`src/rtl/lpc_initiator.sv`:
```
// Host-side LPC initiator: turns single-byte I/O and memory requests into LPC frames.
// Define LPC_ABORT_EN to drive an LFRAME# abort sequence on SYNC timeout or no response.
module lpc_initiator #(
  parameter int unsigned LONG_WAIT_MAX  = 64,
  parameter int unsigned SHORT_WAIT_MAX = 8,
  parameter int unsigned NORESP_MAX     = 3
) (
  input  logic        clk_i,
  input  logic        LRESET,
  input  logic        req_valid_i,
  output logic        req_ready_o,
  input  logic        req_write_i,
  input  logic        req_mem_i,
  input  logic [31:0] req_addr_i,
  input  logic [7:0]  req_data_i,
  output logic        rsp_valid_o,
  output logic [7:0]  rsp_data_o,
  output logic        rsp_err_o,
  output logic        lframe_o,
  output logic [3:0]  lad_o,
  output logic        lad_oe_o,
  input  logic [3:0]  lad_i,
  output logic        busy_o
);

  localparam int unsigned LongW  = $clog2(LONG_WAIT_MAX + 1);
  localparam int unsigned ShortW = $clog2(SHORT_WAIT_MAX + 1);
  localparam int unsigned NrW    = $clog2(NORESP_MAX + 1);

  typedef enum logic [3:0] {
    StIdle, StStart, StCyctype, StAddr, StHdata, StHtar1, StHtar2, StSync,
    StPdata, StPtar1, StPtar2, StResp, StAbort, StAbortEnd
  } state_e;

  state_e            state_q, state_d;
  logic [2:0]        cnt_q, cnt_d;
  logic              write_q, write_d, mem_q, mem_d, err_q, err_d;
  logic [31:0]       addr_q, addr_d;
  logic [7:0]        wdata_q, wdata_d, rdata_q, rdata_d;
  logic [LongW-1:0]  long_q, long_d;
  logic [ShortW-1:0] short_q, short_d;
  logic [NrW-1:0]    nr_q, nr_d;
  logic              lframe_q, lframe_d, oe_q, oe_d, ready_q, ready_d;
  logic [3:0]        lad_q, lad_d;
  logic              rsp_valid_q, rsp_valid_d, rsp_err_q, rsp_err_d;
  logic [7:0]        rsp_data_q, rsp_data_d;
  logic              timeout;
  logic [2:0]        nib_sel;

  always_comb begin
    state_d = state_q;
    cnt_d   = cnt_q;
    write_d = write_q;
    mem_d   = mem_q;
    addr_d  = addr_q;
    wdata_d = wdata_q;
    rdata_d = rdata_q;
    err_d   = err_q;
    long_d  = long_q;
    short_d = short_q;
    nr_d    = nr_q;
    timeout = 1'b0;
    case (state_q)
      StIdle: begin
        if (req_valid_i && ready_q) begin
          state_d = StStart;
          write_d = req_write_i;
          mem_d   = req_mem_i;
          addr_d  = req_addr_i;
          wdata_d = req_data_i;
          rdata_d = 8'h00;
          err_d   = 1'b0;
        end
      end
      StStart: state_d = StCyctype;
      StCyctype: begin
        state_d = StAddr;
        cnt_d   = 3'd0;
      end
      StAddr: begin
        if (cnt_q == (mem_q ? 3'd7 : 3'd3)) begin
          state_d = write_q ? StHdata : StHtar1;
          cnt_d   = 3'd0;
        end else begin
          cnt_d = cnt_q + 3'd1;
        end
      end
      StHdata: begin
        if (cnt_q == 3'd1) state_d = StHtar1;
        else cnt_d = cnt_q + 3'd1;
      end
      StHtar1: state_d = StHtar2;
      StHtar2: begin
        state_d = StSync;
        long_d  = '0;
        short_d = '0;
        nr_d    = '0;
      end
      StSync: begin
        // Wait counters only track an unbroken run of the same code.
        long_d  = '0;
        short_d = '0;
        nr_d    = '0;
        case (lad_i)
          4'b0000: begin
            state_d = write_q ? StPtar1 : StPdata;
            cnt_d   = 3'd0;
          end
          4'b0101: begin
            short_d = short_q + ShortW'(1);
            timeout = (short_d == ShortW'(SHORT_WAIT_MAX));
          end
          4'b0110: begin
            long_d  = long_q + LongW'(1);
            timeout = (long_d == LongW'(LONG_WAIT_MAX));
          end
          4'b1111: begin
            nr_d    = nr_q + NrW'(1);
            timeout = (nr_d == NrW'(NORESP_MAX));
          end
          default: begin
            err_d   = 1'b1;
            state_d = StPtar1;
          end
        endcase
        if (timeout) begin
          err_d = 1'b1;
`ifdef LPC_ABORT_EN
          state_d = StAbort;
          cnt_d   = 3'd0;
`else
          state_d = StResp;
`endif
        end
      end
      StPdata: begin
        if (cnt_q == 3'd0) begin
          rdata_d[3:0] = lad_i;
          cnt_d        = 3'd1;
        end else begin
          rdata_d[7:4] = lad_i;
          state_d      = StPtar1;
        end
      end
      StPtar1: state_d = StPtar2;
      StPtar2: state_d = StResp;
      StResp:  state_d = StIdle;
`ifdef LPC_ABORT_EN
      StAbort: begin
        if (cnt_q == 3'd3) state_d = StAbortEnd;
        else cnt_d = cnt_q + 3'd1;
      end
      StAbortEnd: state_d = StResp;
`endif
      default: state_d = StIdle;
    endcase
  end

  // Pin and response values are decoded from the next state so they leave a flop.
  always_comb begin
    lframe_d    = 1'b1;
    oe_d        = 1'b0;
    lad_d       = 4'hF;
    ready_d     = (state_d == StIdle);
    rsp_valid_d = (state_d == StResp);
    rsp_data_d  = rsp_data_q;
    rsp_err_d   = rsp_err_q;
    nib_sel     = mem_d ? (3'd7 - cnt_d) : (3'd3 - cnt_d);
    case (state_d)
      StStart: begin
        lframe_d = 1'b0;
        oe_d     = 1'b1;
        lad_d    = 4'h0;
      end
      StCyctype: begin
        oe_d  = 1'b1;
        lad_d = {1'b0, mem_d, write_d, 1'b0};
      end
      StAddr: begin
        oe_d  = 1'b1;
        lad_d = 4'(addr_d >> {nib_sel, 2'b00});
      end
      StHdata: begin
        oe_d  = 1'b1;
        lad_d = (cnt_d == 3'd0) ? wdata_d[3:0] : wdata_d[7:4];
      end
      StHtar1: oe_d = 1'b1;
      StAbort: begin
        lframe_d = 1'b0;
        oe_d     = 1'b1;
      end
      StResp: begin
        rsp_err_d  = err_d;
        rsp_data_d = (err_d || write_d) ? 8'h00 : rdata_d;
      end
      default: ;
    endcase
  end

  always_ff @(posedge clk_i or negedge LRESET) begin
    if (!LRESET) begin
      state_q     <= StIdle;
      cnt_q       <= 3'd0;
      write_q     <= 1'b0;
      mem_q       <= 1'b0;
      addr_q      <= 32'h0;
      wdata_q     <= 8'h00;
      rdata_q     <= 8'h00;
      err_q       <= 1'b0;
      long_q      <= '0;
      short_q     <= '0;
      nr_q        <= '0;
      lframe_q    <= 1'b1;
      oe_q        <= 1'b0;
      lad_q       <= 4'hF;
      ready_q     <= 1'b0;
      rsp_valid_q <= 1'b0;
      rsp_err_q   <= 1'b0;
      rsp_data_q  <= 8'h00;
    end else begin
      state_q     <= state_d;
      cnt_q       <= cnt_d;
      write_q     <= write_d;
      mem_q       <= mem_d;
      addr_q      <= addr_d;
      wdata_q     <= wdata_d;
      rdata_q     <= rdata_d;
      err_q       <= err_d;
      long_q      <= long_d;
      short_q     <= short_d;
      nr_q        <= nr_d;
      lframe_q    <= lframe_d;
      oe_q        <= oe_d;
      lad_q       <= lad_d;
      ready_q     <= ready_d;
      rsp_valid_q <= rsp_valid_d;
      rsp_err_q   <= rsp_err_d;
      rsp_data_q  <= rsp_data_d;
    end
  end

  assign req_ready_o = ready_q;
  assign rsp_valid_o = rsp_valid_q;
  assign rsp_data_o  = rsp_data_q;
  assign rsp_err_o   = rsp_err_q;
  assign lframe_o    = lframe_q;
  assign lad_o       = lad_q;
  assign lad_oe_o    = oe_q;
  assign busy_o      = (state_q != StIdle);

endmodule

```
`config.mk`:
```
export PLATFORM = asap7
export DESIGN_NAME = lpc_initiator
export DESIGN_NICKNAME = d
export VERILOG_FILES = /design/src/rtl/lpc_initiator.sv
export SDC_FILE = /design/constraint.sdc
export NUM_CORES = 1
export LEC_CHECK = 0
export ABC_AREA = 1
export BUFFER_PORTS_ARGS = -buffer_cell BUFx2_ASAP7_75t_R
export CAP_MARGIN = 0
export CORE_MARGIN = 1
export CORE_UTILIZATION = 52
export CORNER = BC
export DETAILED_ROUTE_END_ITERATION = 10
export PLACE_DENSITY = 0.78
export SYNTH_ARGS = -nofsm -noshare
export SYNTH_HDL_FRONTEND = slang
export SYNTH_SLANG_ARGS = --single-unit
export TNS_END_PERCENT = 50
```
`constraint.sdc`:
```
# times in ps, capacitances in fF
create_clock -name clk_i -period 289 [get_ports clk_i]
set_input_delay 28.9 -clock clk_i [delete_from_list [all_inputs] [get_ports clk_i]]
set_output_delay 28.9 -clock clk_i [all_outputs]
set_load 1 [all_outputs]
```
==> run summary, run 1 <==
CTS tree: done
TritonCTS Buffers: 9
worst vdd ir: 0.007335 V
Via Count: 5303
first-pass GRT wire length: 2391 um
setup violators final: 0
Row Count: 44
Antenna Nets Post-Route: 0
number of global-route vias before repair: 5147
worst r2r dst: lad_o[1]
Crit Reg-Reg Startpoint: state_q[0]
Clk Tree Root Cell: BUFx4
Total Power: 2.738 mW
CTS H-tree lvls: 3
Critical Path Max Stage Delay: 57 ps
remaining global-route overflow: 0
initial DRC count: 124
DP Wirelength: 1130 um
syn_area_per_cell: 0.1329 um^2
crit end category: register
Critical Path Most Common Cell: NAND2x2
PwrDens: 30110 nW/um^2
critical-path maximum fanout: 11
WL final: 1448 um
synthesized area: 77.35 um^2
Worst Skew: 3.554 ps
min cycle time layout: 281.6 ps
Slowest-stage cell, CP: DFFASRHQNx1
final period utilization: 97.44%
YS warnings: 1
clk slew on worst S/H paths: 21 ps
Reg2Reg Setup Slack: 7 ps
Total GRT Usage: 9.435%
critical path data arrival time: 317 ps
vias per std cell: 6.291
largest net degree at the start of global routing: 45
die width: 14.20 um
kind of critical path: register to register
max-cap viol count: 0
Post-route DRC: 0
register area share after synthesis: 43.13%
routed wl M3: 771 um
GP Congestion: 0.5957
io pins: 67
PortBufs: 66
Slew Limit Fails: 0
M2 WL: 505 um
Util after Layout: 63.00%
Layout area overhead: 17.57%
total die area: 201.5 um^2
cells on worst reg2reg path: 12
# clock sinks: 88
maximum root-to-sink buffer count: 2
worst-path cell chain: NAND2x2 > INVx3 > NAND2x2 > NOR2x2 > INVx3 > NAND2x1 > NOR2x1 > NAND2x2 > NOR2x1 > AOI21x1 > NOR3x1 > NAND2x1
area of the multi-input gates: 36.64 um^2
core area: 144.3 um^2
post-synthesis cell count: 582
Die Span Y: 14.20 um
post-route non-filler standard cell count: 843
DR pass1 iterations: 4
Worst-Margin Slew: 91.29 ps
Clock Latency Late Sink: 50 ps
Critical Path RT: 325 ps
post-DR wirelength/cell: 1.718 um
Yosys reg bits: 88
status: finished clean
dpl cells: 811
Worst Hold Class: primary input to asynchronous set/reset pin
Final Hold Vio Count: 0
Initial Utilization: 53.59%
max frequency: 3551 MHz
sequential cell area: 33.36 um^2
fraction of layout cells with a size suffix above 1: 27.95%
count of cell types in the netlist: 30
Setup crit start kind: register
leakage: 47.08 nW
# nets final: 799
slew margin rel.: 71.47%
ANT cells: 0
# fillers: 758
WL M4: 117 um
## critical path: cells and delay by family (launching register included)
kind                   cells  cell delay [ps]
DFF                        1               57
buffers and inverters      2               34
and+or+nand+nor            9              145
AOI/OAI and AO/OA          1               27
## cells in the mapped netlist
cell | n | area (um^2)
BUFx3 | 3 | 0.2624
DFFASRHQNx1 | 88 | 33.36
INVx1 | 98 | 4.287
AOI21x1 | 25 | 2.916
OA211x2 | 2 | 0.2333
NAND2x2 | 12 | 1.750
AO21x1 | 19 | 1.662
OR2x2 | 1 | 0.08748
TIEHIx1 | 1 | 0.04374
OR4x1 | 1 | 0.1021
XNOR2x2 | 1 | 0.1604
BUFx2 | 17 | 1.239
NAND2x1 | 63 | 5.511
OAI21x1 | 32 | 3.732
NOR3x1 | 5 | 0.8019
INVx2 | 7 | 0.4082
NOR2x2 | 7 | 1.021
AO32x1 | 11 | 1.283
NOR2x1 | 84 | 7.348
BUFx6f | 4 | 0.5832
BUFx4f | 2 | 0.2333
AND2x2 | 10 | 0.8748
AO21x2 | 8 | 0.8165
XOR2x2 | 4 | 0.6415
OA21x2 | 43 | 4.389
INVx3 | 4 | 0.2916
AOI22x1 | 1 | 0.1458
AND3x1 | 20 | 1.750
NAND3x1 | 7 | 1.123
OAI22x1 | 2 | 0.2916
## placed cells by master (no fill, tap or decap), drive strengths merged
master and n:
INV 112, BUF 109, NOR2 91, DFFASRHQN 88
TIEHI 88, NAND2 75, OA21 43, OAI21 32
AO21 27, AOI21 25, AND3 20, AO32 11
AND2 10, NAND3 7, NOR3 5, XOR2 4
OA211 2, OAI22 2, AOI22 1, OR4 1
OR2 1, XNOR2 1
## layout make-up
class / count / share of cell area, %
multi-input cells: 358 / 40.29
flip-flops and latches: 88 / 36.68
repair buffers: 96 / 8.434
inverters: 109 / 5.499
tie cells: 88 / 4.233
well taps: 88 / 2.822
clock buffers: 13 / 1.732
clock inverters: 3 / 0.3046
## sequential cells by signal, summed over array words and instances (netlist names), 2 cells and up
register	flops
wdata_q	8
rdata_q	8
cnt_q	3
addr_q	32
short_q	4
nr_q	2
long_q	7
state_q	4
lad_o	4
rsp_data_o	8
## where the power goes
group          total, mW  leakage (nW)  internal, mW  switching [mW]
registers          0.787          10.4         0.693          0.0937
clock network      0.305          1.47         0.141           0.164
logic               1.65          35.3         0.654           0.993
## kinds of logic after synthesis
| kind of cell | after synthesis | share of synthesized area, % |
|---|---|---|
| buffers and inverters | 135 | 9.444 |
| DFF | 88 | 43.13 |
| other | 1 | 0.05655 |
| AOI/OAI and AO/OA | 143 | 20.00 |
| xor gates and xnor gates | 5 | 1.037 |
| and+or+nand+nor | 210 | 26.33 |
## per-layer routing
metal | GRT usage [%] | vias to the layer above | share of wire, %
M1 | - | 2065 | -
M2 | 20.48 | 2911 | 35
M3 | 19.89 | 274 | 53
M4 | 2.265 | 53 | 8.1
M5 | 3.409 | 0 | 3.7
M6 | 0 | 0 | 0
M7 | 0 | - | 0
## timing repair
| action | 4_1_cts | 5_1_grt |
|---|---|---|
| hold buffers | 7 | 1 |
| resized for setup | 0 | 4 |
| setup buffers | 5 | 3 |
| endpoints found under the hold margin | 25 | 1 |
| setup endpoints to repair | 12 | 13 |
## worst max path at each step
stage,start,end,depth (start not counted)
floorplan,state_q[2],lad_o[0],13
global placement,state_q[3],lad_o[1],13
detailed placement,state_q[3],lad_o[1],13
CTS,state_q[0],lad_o[1],12
global route,state_q[0],lad_o[1],12
finish,state_q[0],lad_o[1],12
## through the flow
step / worst slack, ps / area [um^2] / TNS (ps) / hold slack (ps)
5_1_grt: -1.672 / 90.94 / -5.140 / 0.2366
4_1_cts: 0.9101 / 90.53 / 0 / 0.9314
6_report: 7.390 / 90.94 / 0 / 2.051
3_3_place_gp: 8.521 / 87.55 / 0 / 41.38
3_5_place_dp: 1.251 / 87.55 / 0 / 43.28
2_1_floorplan: 17.91 / 81.15 / 0 / 3.108
(Power assumes the default switching activity.)
==> run 2: changes to the inputs <==
--- a/config.mk
+++ b/config.mk
@@ -5,10 +5,8 @@
 export SDC_FILE = /design/constraint.sdc
 export NUM_CORES = 1
 export LEC_CHECK = 0
-export ABC_AREA = 1
 export BUFFER_PORTS_ARGS = -buffer_cell BUFx2_ASAP7_75t_R
 export CAP_MARGIN = 0
-export CORE_MARGIN = 1
 export CORE_UTILIZATION = 52
 export CORNER = BC
 export DETAILED_ROUTE_END_ITERATION = 10
==> run 2 against run 1 <==
  * Sequential power rose by 3.4%
  * Non-clock buffer count rose by 33
  * Clock power hardly changed
  * Highest routed layer unchanged
==> run summary, run 2 <==
status: finished clean
Crit Reg-Reg Startpoint: state_q[2]
slew margin rel.: 44.94% (-27 points)
Largest register FFs: 32 (unchanged)
worst-path cell chain: BUFx3 > BUFx3 > OR3x2 > OA211x2 > AO211x2 > BUFx3 > AND2x2 > AO21x1 > OA211x2 > OR4x1
Worst-Margin Slew: 176.2 ps (+84.89 ps)
fraction of layout cells with a size suffix above 1: 41.27% (+13 points)
syn_area_per_cell: 0.1460 um^2 (+9.9%)
cells on worst reg2reg path: 10 (-2)
Post-route DRC: 0 (unchanged)
WL final: 1406 um (-2.9%)
die width: 13.74 um (-3.2%)
Total GRT Usage: 9.283% (-0.15 points)
synthesized area: 71.69 um^2 (-7.3%)
kind of critical path: register to register
maximum root-to-sink buffer count: 2 (unchanged)
Initial Utilization: 52.94% (-0.65 points)
Reg2Reg Setup Slack: 6 ps (about the same)
Critical Path RT: 334 ps (+9 ps)
most common cell after layout, fill and taps aside: BUFx2
Post-synth top cells: 88 x DFFASRHQNx1, 64 x OA21x2, 63 x INVx1
Worst Hold Class: primary input to asynchronous set/reset pin
share of flip-flops with an asynchronous set or reset: 100.0% (unchanged)
Critical Path Max Stage Delay: 53 ps (-4 ps)
TritonCTS Buffers: 9 (unchanged)
# fillers: 672 (-11%)
Setup crit start kind: register
register area share after synthesis: 46.53% (+3.4 points)
PortBufs: 66 (unchanged)
count of cell types in the netlist: 39 (+30%)
Worst Skew: 2.986 ps (-0.5685 ps)
Via Count: 5152 (-2.8%)
min cycle time layout: 282.6 ps (+0.9586 ps)
area share of the largest cell type after synthesis: 46.53% (+3.4 points)
commonest cells after routing, fill and taps aside: 110 x BUFx2, 88 x DFFASRHQNx1, 88 x TIEHIx1, 64 x OA21x2, 62 x INVx1
CTS H-tree lvls: 3 (unchanged)
PwrDens: 28650 nW/um^2 (-4.9%)
# nets final: 737 (-7.8%)
post-synthesis cell count: 491 (-16%)
largest reg by FF count: addr_q
Slowest-stage cell, CP: DFFASRHQNx1
worst r2r dst: lad_o[0]
max frequency: 3539 MHz (-0.34%)
worst vdd ir: 0.006541 V (-11%)
io pins: 67 (unchanged)
GP Congestion: 0.5638 (-5.4%)
Setup TNS: 0 ps (unchanged)
number of global-route vias before repair: 4860 (-5.6%)
Antenna Nets Post-Route: 0 (unchanged)
Slew Limit Fails: 0 (unchanged)
Clock Latency Late Sink: 49 ps (about the same)
post-DR wirelength/cell: 1.805 um (+5.1%)
Layout area overhead: 20.81%
cell taking the most area after synthesis: DFFASRHQNx1
Die Span Y: 13.74 um (-3.2%)
dpl cell area: 80.88 um^2 (-7.6%)
ANT cells: 0 (unchanged)
DP Wirelength: 1037 um (-8.2%)
most common cell in the synthesized netlist: DFFASRHQNx1
core area: 135.4 um^2 (-6.2%)
YS warnings: 1 (unchanged)
total die area: 188.8 um^2 (-6.3%)
critical path's top delay family: compound AO/OA/AOI/OAI gates
Yosys reg bits: 88 (unchanged)
Critical Path Most Common Cell: BUFx3
Final Hold Vio Count: 0 (unchanged)
vias per std cell: 6.614 (+5.1%)
critical-path maximum fanout: 8 (-3)
final period utilization: 97.77% (+0.33 points)
setup violators final: 0 (unchanged)
Clk Tree Root Cell: BUFx4
top cells by area, synth: DFFASRHQNx1 47%, OA21x2 9.1%, NAND2x1 5.9%, INVx1 3.8%, AND2x2 3.8%
Row Count: 43 (-2.3%)
DR pass1 iterations: 4 (unchanged)
# clock sinks: 88 (unchanged)
crit end category: register
CP Launch Point: state_q[2]
clk slew on worst S/H paths: 19 ps (-2 ps)
RSZ-0062 raised after global routing: no
remaining global-route overflow: 0 (unchanged)
Synth Flop Type: DFFASRHQNx1
max-cap viol count: 0 (unchanged)
first-pass GRT wire length: 2285 um (-4.4%)
leakage: 45.91 nW (-2.5%)
Finished Cell Area: 86.61 um^2 (-4.8%)
Buffers & Inverters on Critical Path: 3 (+1)
largest net degree at the start of global routing: 47 (+4.4%)
CTS tree: done
critical path data arrival time: 327 ps (+10 ps)
initial DRC count: 112 (-9.7%)
## run 2: changes by cell type in the layout (fill, tap and decap cells not counted), moves of 16 or more
cell	change
NOR2x1	-71
INVx1	-36
BUFx2	+35
AOI21x1	-23
AND2x2	+21
OA21x2	+21
OAI21x1	-20
NAND2x1	-16
## run 2: layout make-up
class,count,area (um^2),share of cell area (%)
Tap cell,86,2.508,2.896
Inverter,64,2.872,3.316
Timing Repair Buffer,129,10.10,11.67
Clock inverter,3,0.2624,0.3030
Multi-Input combinational cell,308,32.02,36.97
Sequential cell,88,33.36,38.52
Clock buffer,13,1.633,1.886
Tie cell,88,3.849,4.444
## run 2: metrics by stage
step	power, mW	setup slack [ps]	std cells	hold slack [ps]	utilization, %
finish	2.481	6.432	779	3.585	63.95
global route	2.566	0.6402	779	0.8804	63.95
CTS	2.457	0.7920	775	1.741	63.44
detailed placement	2.144	3.377	716	45.36	59.72
global placement	2.128	11.87	716	45.39	59.72
floorplan	2.024	18.26	578	3.108	-
## run 2: repair_timing
action / CTS / global route
setup buffers: 0 / 3
endpoints found under the hold margin: 43 / 0
gates resized for setup: 0 / 4
hold buffers: 43 / 0
setup endpoints to repair: 0 / 4
## run 2: cells by family (layout without fill, tap and decap cells)
| group | after synthesis | in the layout | synth area share, % |
|---|---|---|---|
| AO/OA/AOI/OAI | 143 | 144 | 22.47 |
| XOR/XNOR | 6 | 6 | 1.342 |
| buffers and inverters | 95 | 209 | 9.172 |
| flip-flops | 88 | 88 | 46.53 |
| other | 1 | 88 | 0.06101 |
| AND/OR/NAND/NOR | 158 | 158 | 20.42 |
## run 2: worst max path at each step
| stage | slack [ps] | cells past startpoint | to |
|---|---|---|---|
| CTS | 0.8 | 9 | lad_o[0] |
| floorplan | 18 | 10 | rsp_data_o[0] |
| global placement | 12 | 9 | lad_o[0] |
| finish | 6 | 10 | lad_o[0] |
| detailed placement | 3 | 9 | lad_o[0] |
| global route | 0.6 | 10 | lad_o[0] |
## run 2: report_power, final
part | internal, mW | total [mW] | switching, mW
clock | 0.147 | 0.302 | 0.155
sequential | 0.713 | 0.814 | 0.101
combinational | 0.745 | 1.36 | 0.619
## run 2: routing by layer
metal	vias to the layer above	track usage, %	share of wire [%]	wire length, um
M1	1963	-	-	-
M2	2814	19.66	35	486
M3	320	19.64	52	737
M4	55	2.352	8.9	125
M5	0	3.737	4.0	56
M6	0	0	0	0
M7	-	0	0	0
==> run 3: changes to the inputs <==
--- a/config.mk
+++ b/config.mk
@@ -5,10 +5,12 @@
 export SDC_FILE = /design/constraint.sdc
 export NUM_CORES = 1
 export LEC_CHECK = 0
+export ABC_AREA = 1
 export BUFFER_PORTS_ARGS = -buffer_cell BUFx2_ASAP7_75t_R
 export CAP_MARGIN = 0
 export CORE_UTILIZATION = 52
 export CORNER = BC
+export CTS_BUF_LIST = BUFx4_ASAP7_75t_R
 export DETAILED_ROUTE_END_ITERATION = 10
 export PLACE_DENSITY = 0.78
 export SYNTH_ARGS = -nofsm -noshare
==> run 3 against run 2 <==
  * Sequential power is 3.4% lower
  * Clock-buffer cell count is 3 lower
  * Clock power is 14% lower
  * Via count is 2.4% higher
  * Clock skew is 0.43 ps higher
  * Cell count is 8.5% higher
  * Critical path depth is 2 higher
  * Highest routed layer unchanged
  * Setup slack better by 2.3 ps
  * Design area is 4.7% higher
  * Largest power group unchanged
  * First-iteration DRC count is 21% lower
  * Total power is 8.4% higher
  * Sequential share of layout area is 1.7 points lower
==> run summary, run 3 (same netlist as run 1, synthesis figures left out) <==
status: finished clean
number of global-route vias before repair: 5165 (+6.3%)
worst r2r dst: lad_o[1]
M2 usage: 20.39% (+0.73 points)
worst-path cell chain: NAND2x2 > INVx3 > NAND2x2 > NOR2x2 > INVx3 > NAND2x1 > NOR2x1 > NAND2x2 > NOR2x1 > AOI21x1 > NOR3x1 > NAND2x1
Initial Utilization: 53.59% (+0.65 points)
crit end category: register
max-cap viol count: 0 (unchanged)
CTS tree: done
post-DR wirelength/cell: 1.711 um (-5.2%)
Die Span Y: 14.20 um (+3.3%)
vias per std cell: 6.245 (-5.6%)
M3 Use GR: 19.97% (+0.33 points)
Post-route DRC: 0 (unchanged)
Critical Path Max Stage Delay: 57 ps (+4 ps)
GR Util M4: 2.626% (+0.27 points)
maximum root-to-sink buffer count: 2 (unchanged)
Antenna Nets Post-Route: 0 (unchanged)
io pins: 67 (unchanged)
worst vdd ir: 0.007444 V (+14%)
Largest register FFs: 32 (unchanged)
DR pass1 iterations: 4 (unchanged)
critical-path maximum fanout: 11 (+3)
initial DRC count: 89 (-21%)
fraction of layout cells with a size suffix above 1: 28.14% (-13 points)
GR peak layer: M2
Total Power: 2.689 mW (+8.4%)
Total GRT Usage: 9.467% (+0.18 points)
Slew Limit Fails: 0 (unchanged)
Critical Path RT: 325 ps (-9 ps)
leakage: 46.72 nW (+1.8%)
# nets final: 801 (+8.7%)
# clock sinks: 88 (unchanged)
largest net degree at the start of global routing: 45 (-4.3%)
DP Wirelength: 1130 um (+8.9%)
TritonCTS Buffers: 9 (unchanged)
Slowest-stage cell, CP: DFFASRHQNx1
commonest cells after routing, fill and taps aside: 98 x INVx1, 88 x DFFASRHQNx1, 88 x TIEHIx1, 84 x NOR2x1, 76 x BUFx2
critical path data arrival time: 317 ps (-11 ps)
Layout area overhead: 17.23%
Clk Tree Root Cell: BUFx4
Setup crit start kind: register
Util after Layout: 62.82% (-1.1 points)
slew margin rel.: 71.91% (+27 points)
remaining global-route overflow: 0 (unchanged)
first-pass GRT wire length: 2390 um (+4.6%)
Reg2Reg Setup Slack: 9 ps (+2 ps)
final period utilization: 96.96% (-0.81 points)
PwrDens: 29660 nW/um^2 (+3.5%)
kind of critical path: register to register
ANT cells: 0 (unchanged)
clk slew on worst S/H paths: 19 ps (about the same)
PortBufs: 66 (unchanged)
Worst Skew: 3.412 ps (+0.4262 ps)
Worst-Margin Slew: 89.89 ps (-86.29 ps)
Via Count: 5277 (+2.4%)
GP Congestion: 0.5957 (+5.7%)
WL final: 1446 um (+2.8%)
Crit Reg-Reg Startpoint: state_q[0]
Clock Latency Late Sink: 50 ps (about the same)
CTS H-tree lvls: 3 (unchanged)
die width: 14.20 um (+3.3%)
Worst Hold Class: primary input to asynchronous set/reset pin
Critical Path Most Common Cell: NAND2x2
most common cell after layout, fill and taps aside: INVx1
max frequency: 3569 MHz (+0.84%)
Final Hold Vio Count: 0 (unchanged)
min cycle time layout: 280.2 ps (-2.344 ps)
setup violators final: 0 (unchanged)
core area: 144.3 um^2 (+6.6%)
Row Count: 44 (+2.3%)
total die area: 201.5 um^2 (+6.7%)
cells on worst reg2reg path: 12 (+2)
largest reg by FF count: addr_q
run 3: critical path: cells and delay by family (launching register included):
| kind | cells | cell delay, ps |
|---|---|---|
| AOI/OAI and AO/OA | 1 | 27 |
| DFF | 1 | 57 |
| and+or+nand+nor | 9 | 145 |
| buffers and inverters | 2 | 33 |
run 3: repair_timing:
action | 4_1_cts | 5_1_grt
endpoints found under the hold margin | 26 | 5
hold buffers | 7 | 3
setup endpoints to repair | 7 | 13
setup buffers | 5 | 3
gates resized for setup | 0 | 2
run 3: metrics by stage:
step           std cells  hold slack [ps]  setup TNS (ps)  setup slack [ps]  area (um^2)
5_1_grt              845           0.1408          -2.565            -1.239        90.67
3_5_place_dp         811            43.28               0             1.251        87.55
6_report             845            2.096               0             8.775        90.67
2_1_floorplan        669            3.108               0             17.91        81.15
4_1_cts              839           0.2573               0             1.225        90.15
3_3_place_gp         811            41.38               0             8.521        87.55
run 3: per-layer routing:
metal / vias to the layer above / part of all wire, % / wire length, um
M1: 2069 / - / -
M2: 2880 / 34 / 496
M3: 277 / 53 / 769
M4: 51 / 8.8 / 127
M5: 0 / 3.6 / 52
M6: 0 / 0 / 0
M7: - / 0 / 0
run 3: area by class of cell:
| type | instances | area, um^2 |
|---|---|---|
| timing repair buffer | 98 | 7.786 |
| tap | 88 | 2.566 |
| tie | 88 | 3.849 |
| clock inverter | 6 | 0.4520 |
| multi-input combinational | 358 | 36.64 |
| sequential | 88 | 33.36 |
| fill | 756 | 53.67 |
| inverter | 109 | 5.001 |
| clock buffer | 10 | 1.021 |
run 3: worst max-delay path by stage:
stage	from	to	slack, ps
finish	state_q[0]	lad_o[1]	9
global route	state_q[0]	lad_o[1]	-1
CTS	state_q[0]	lad_o[1]	1
detailed placement	state_q[3]	lad_o[1]	1
global placement	state_q[3]	lad_o[1]	9
floorplan	state_q[2]	lad_o[0]	18
run 3: power breakdown:
group          switching [mW]  total (mW)  internal [mW]
sequential             0.0935       0.786          0.693
combinational           0.993        1.64          0.651
clock                   0.165       0.259         0.0935
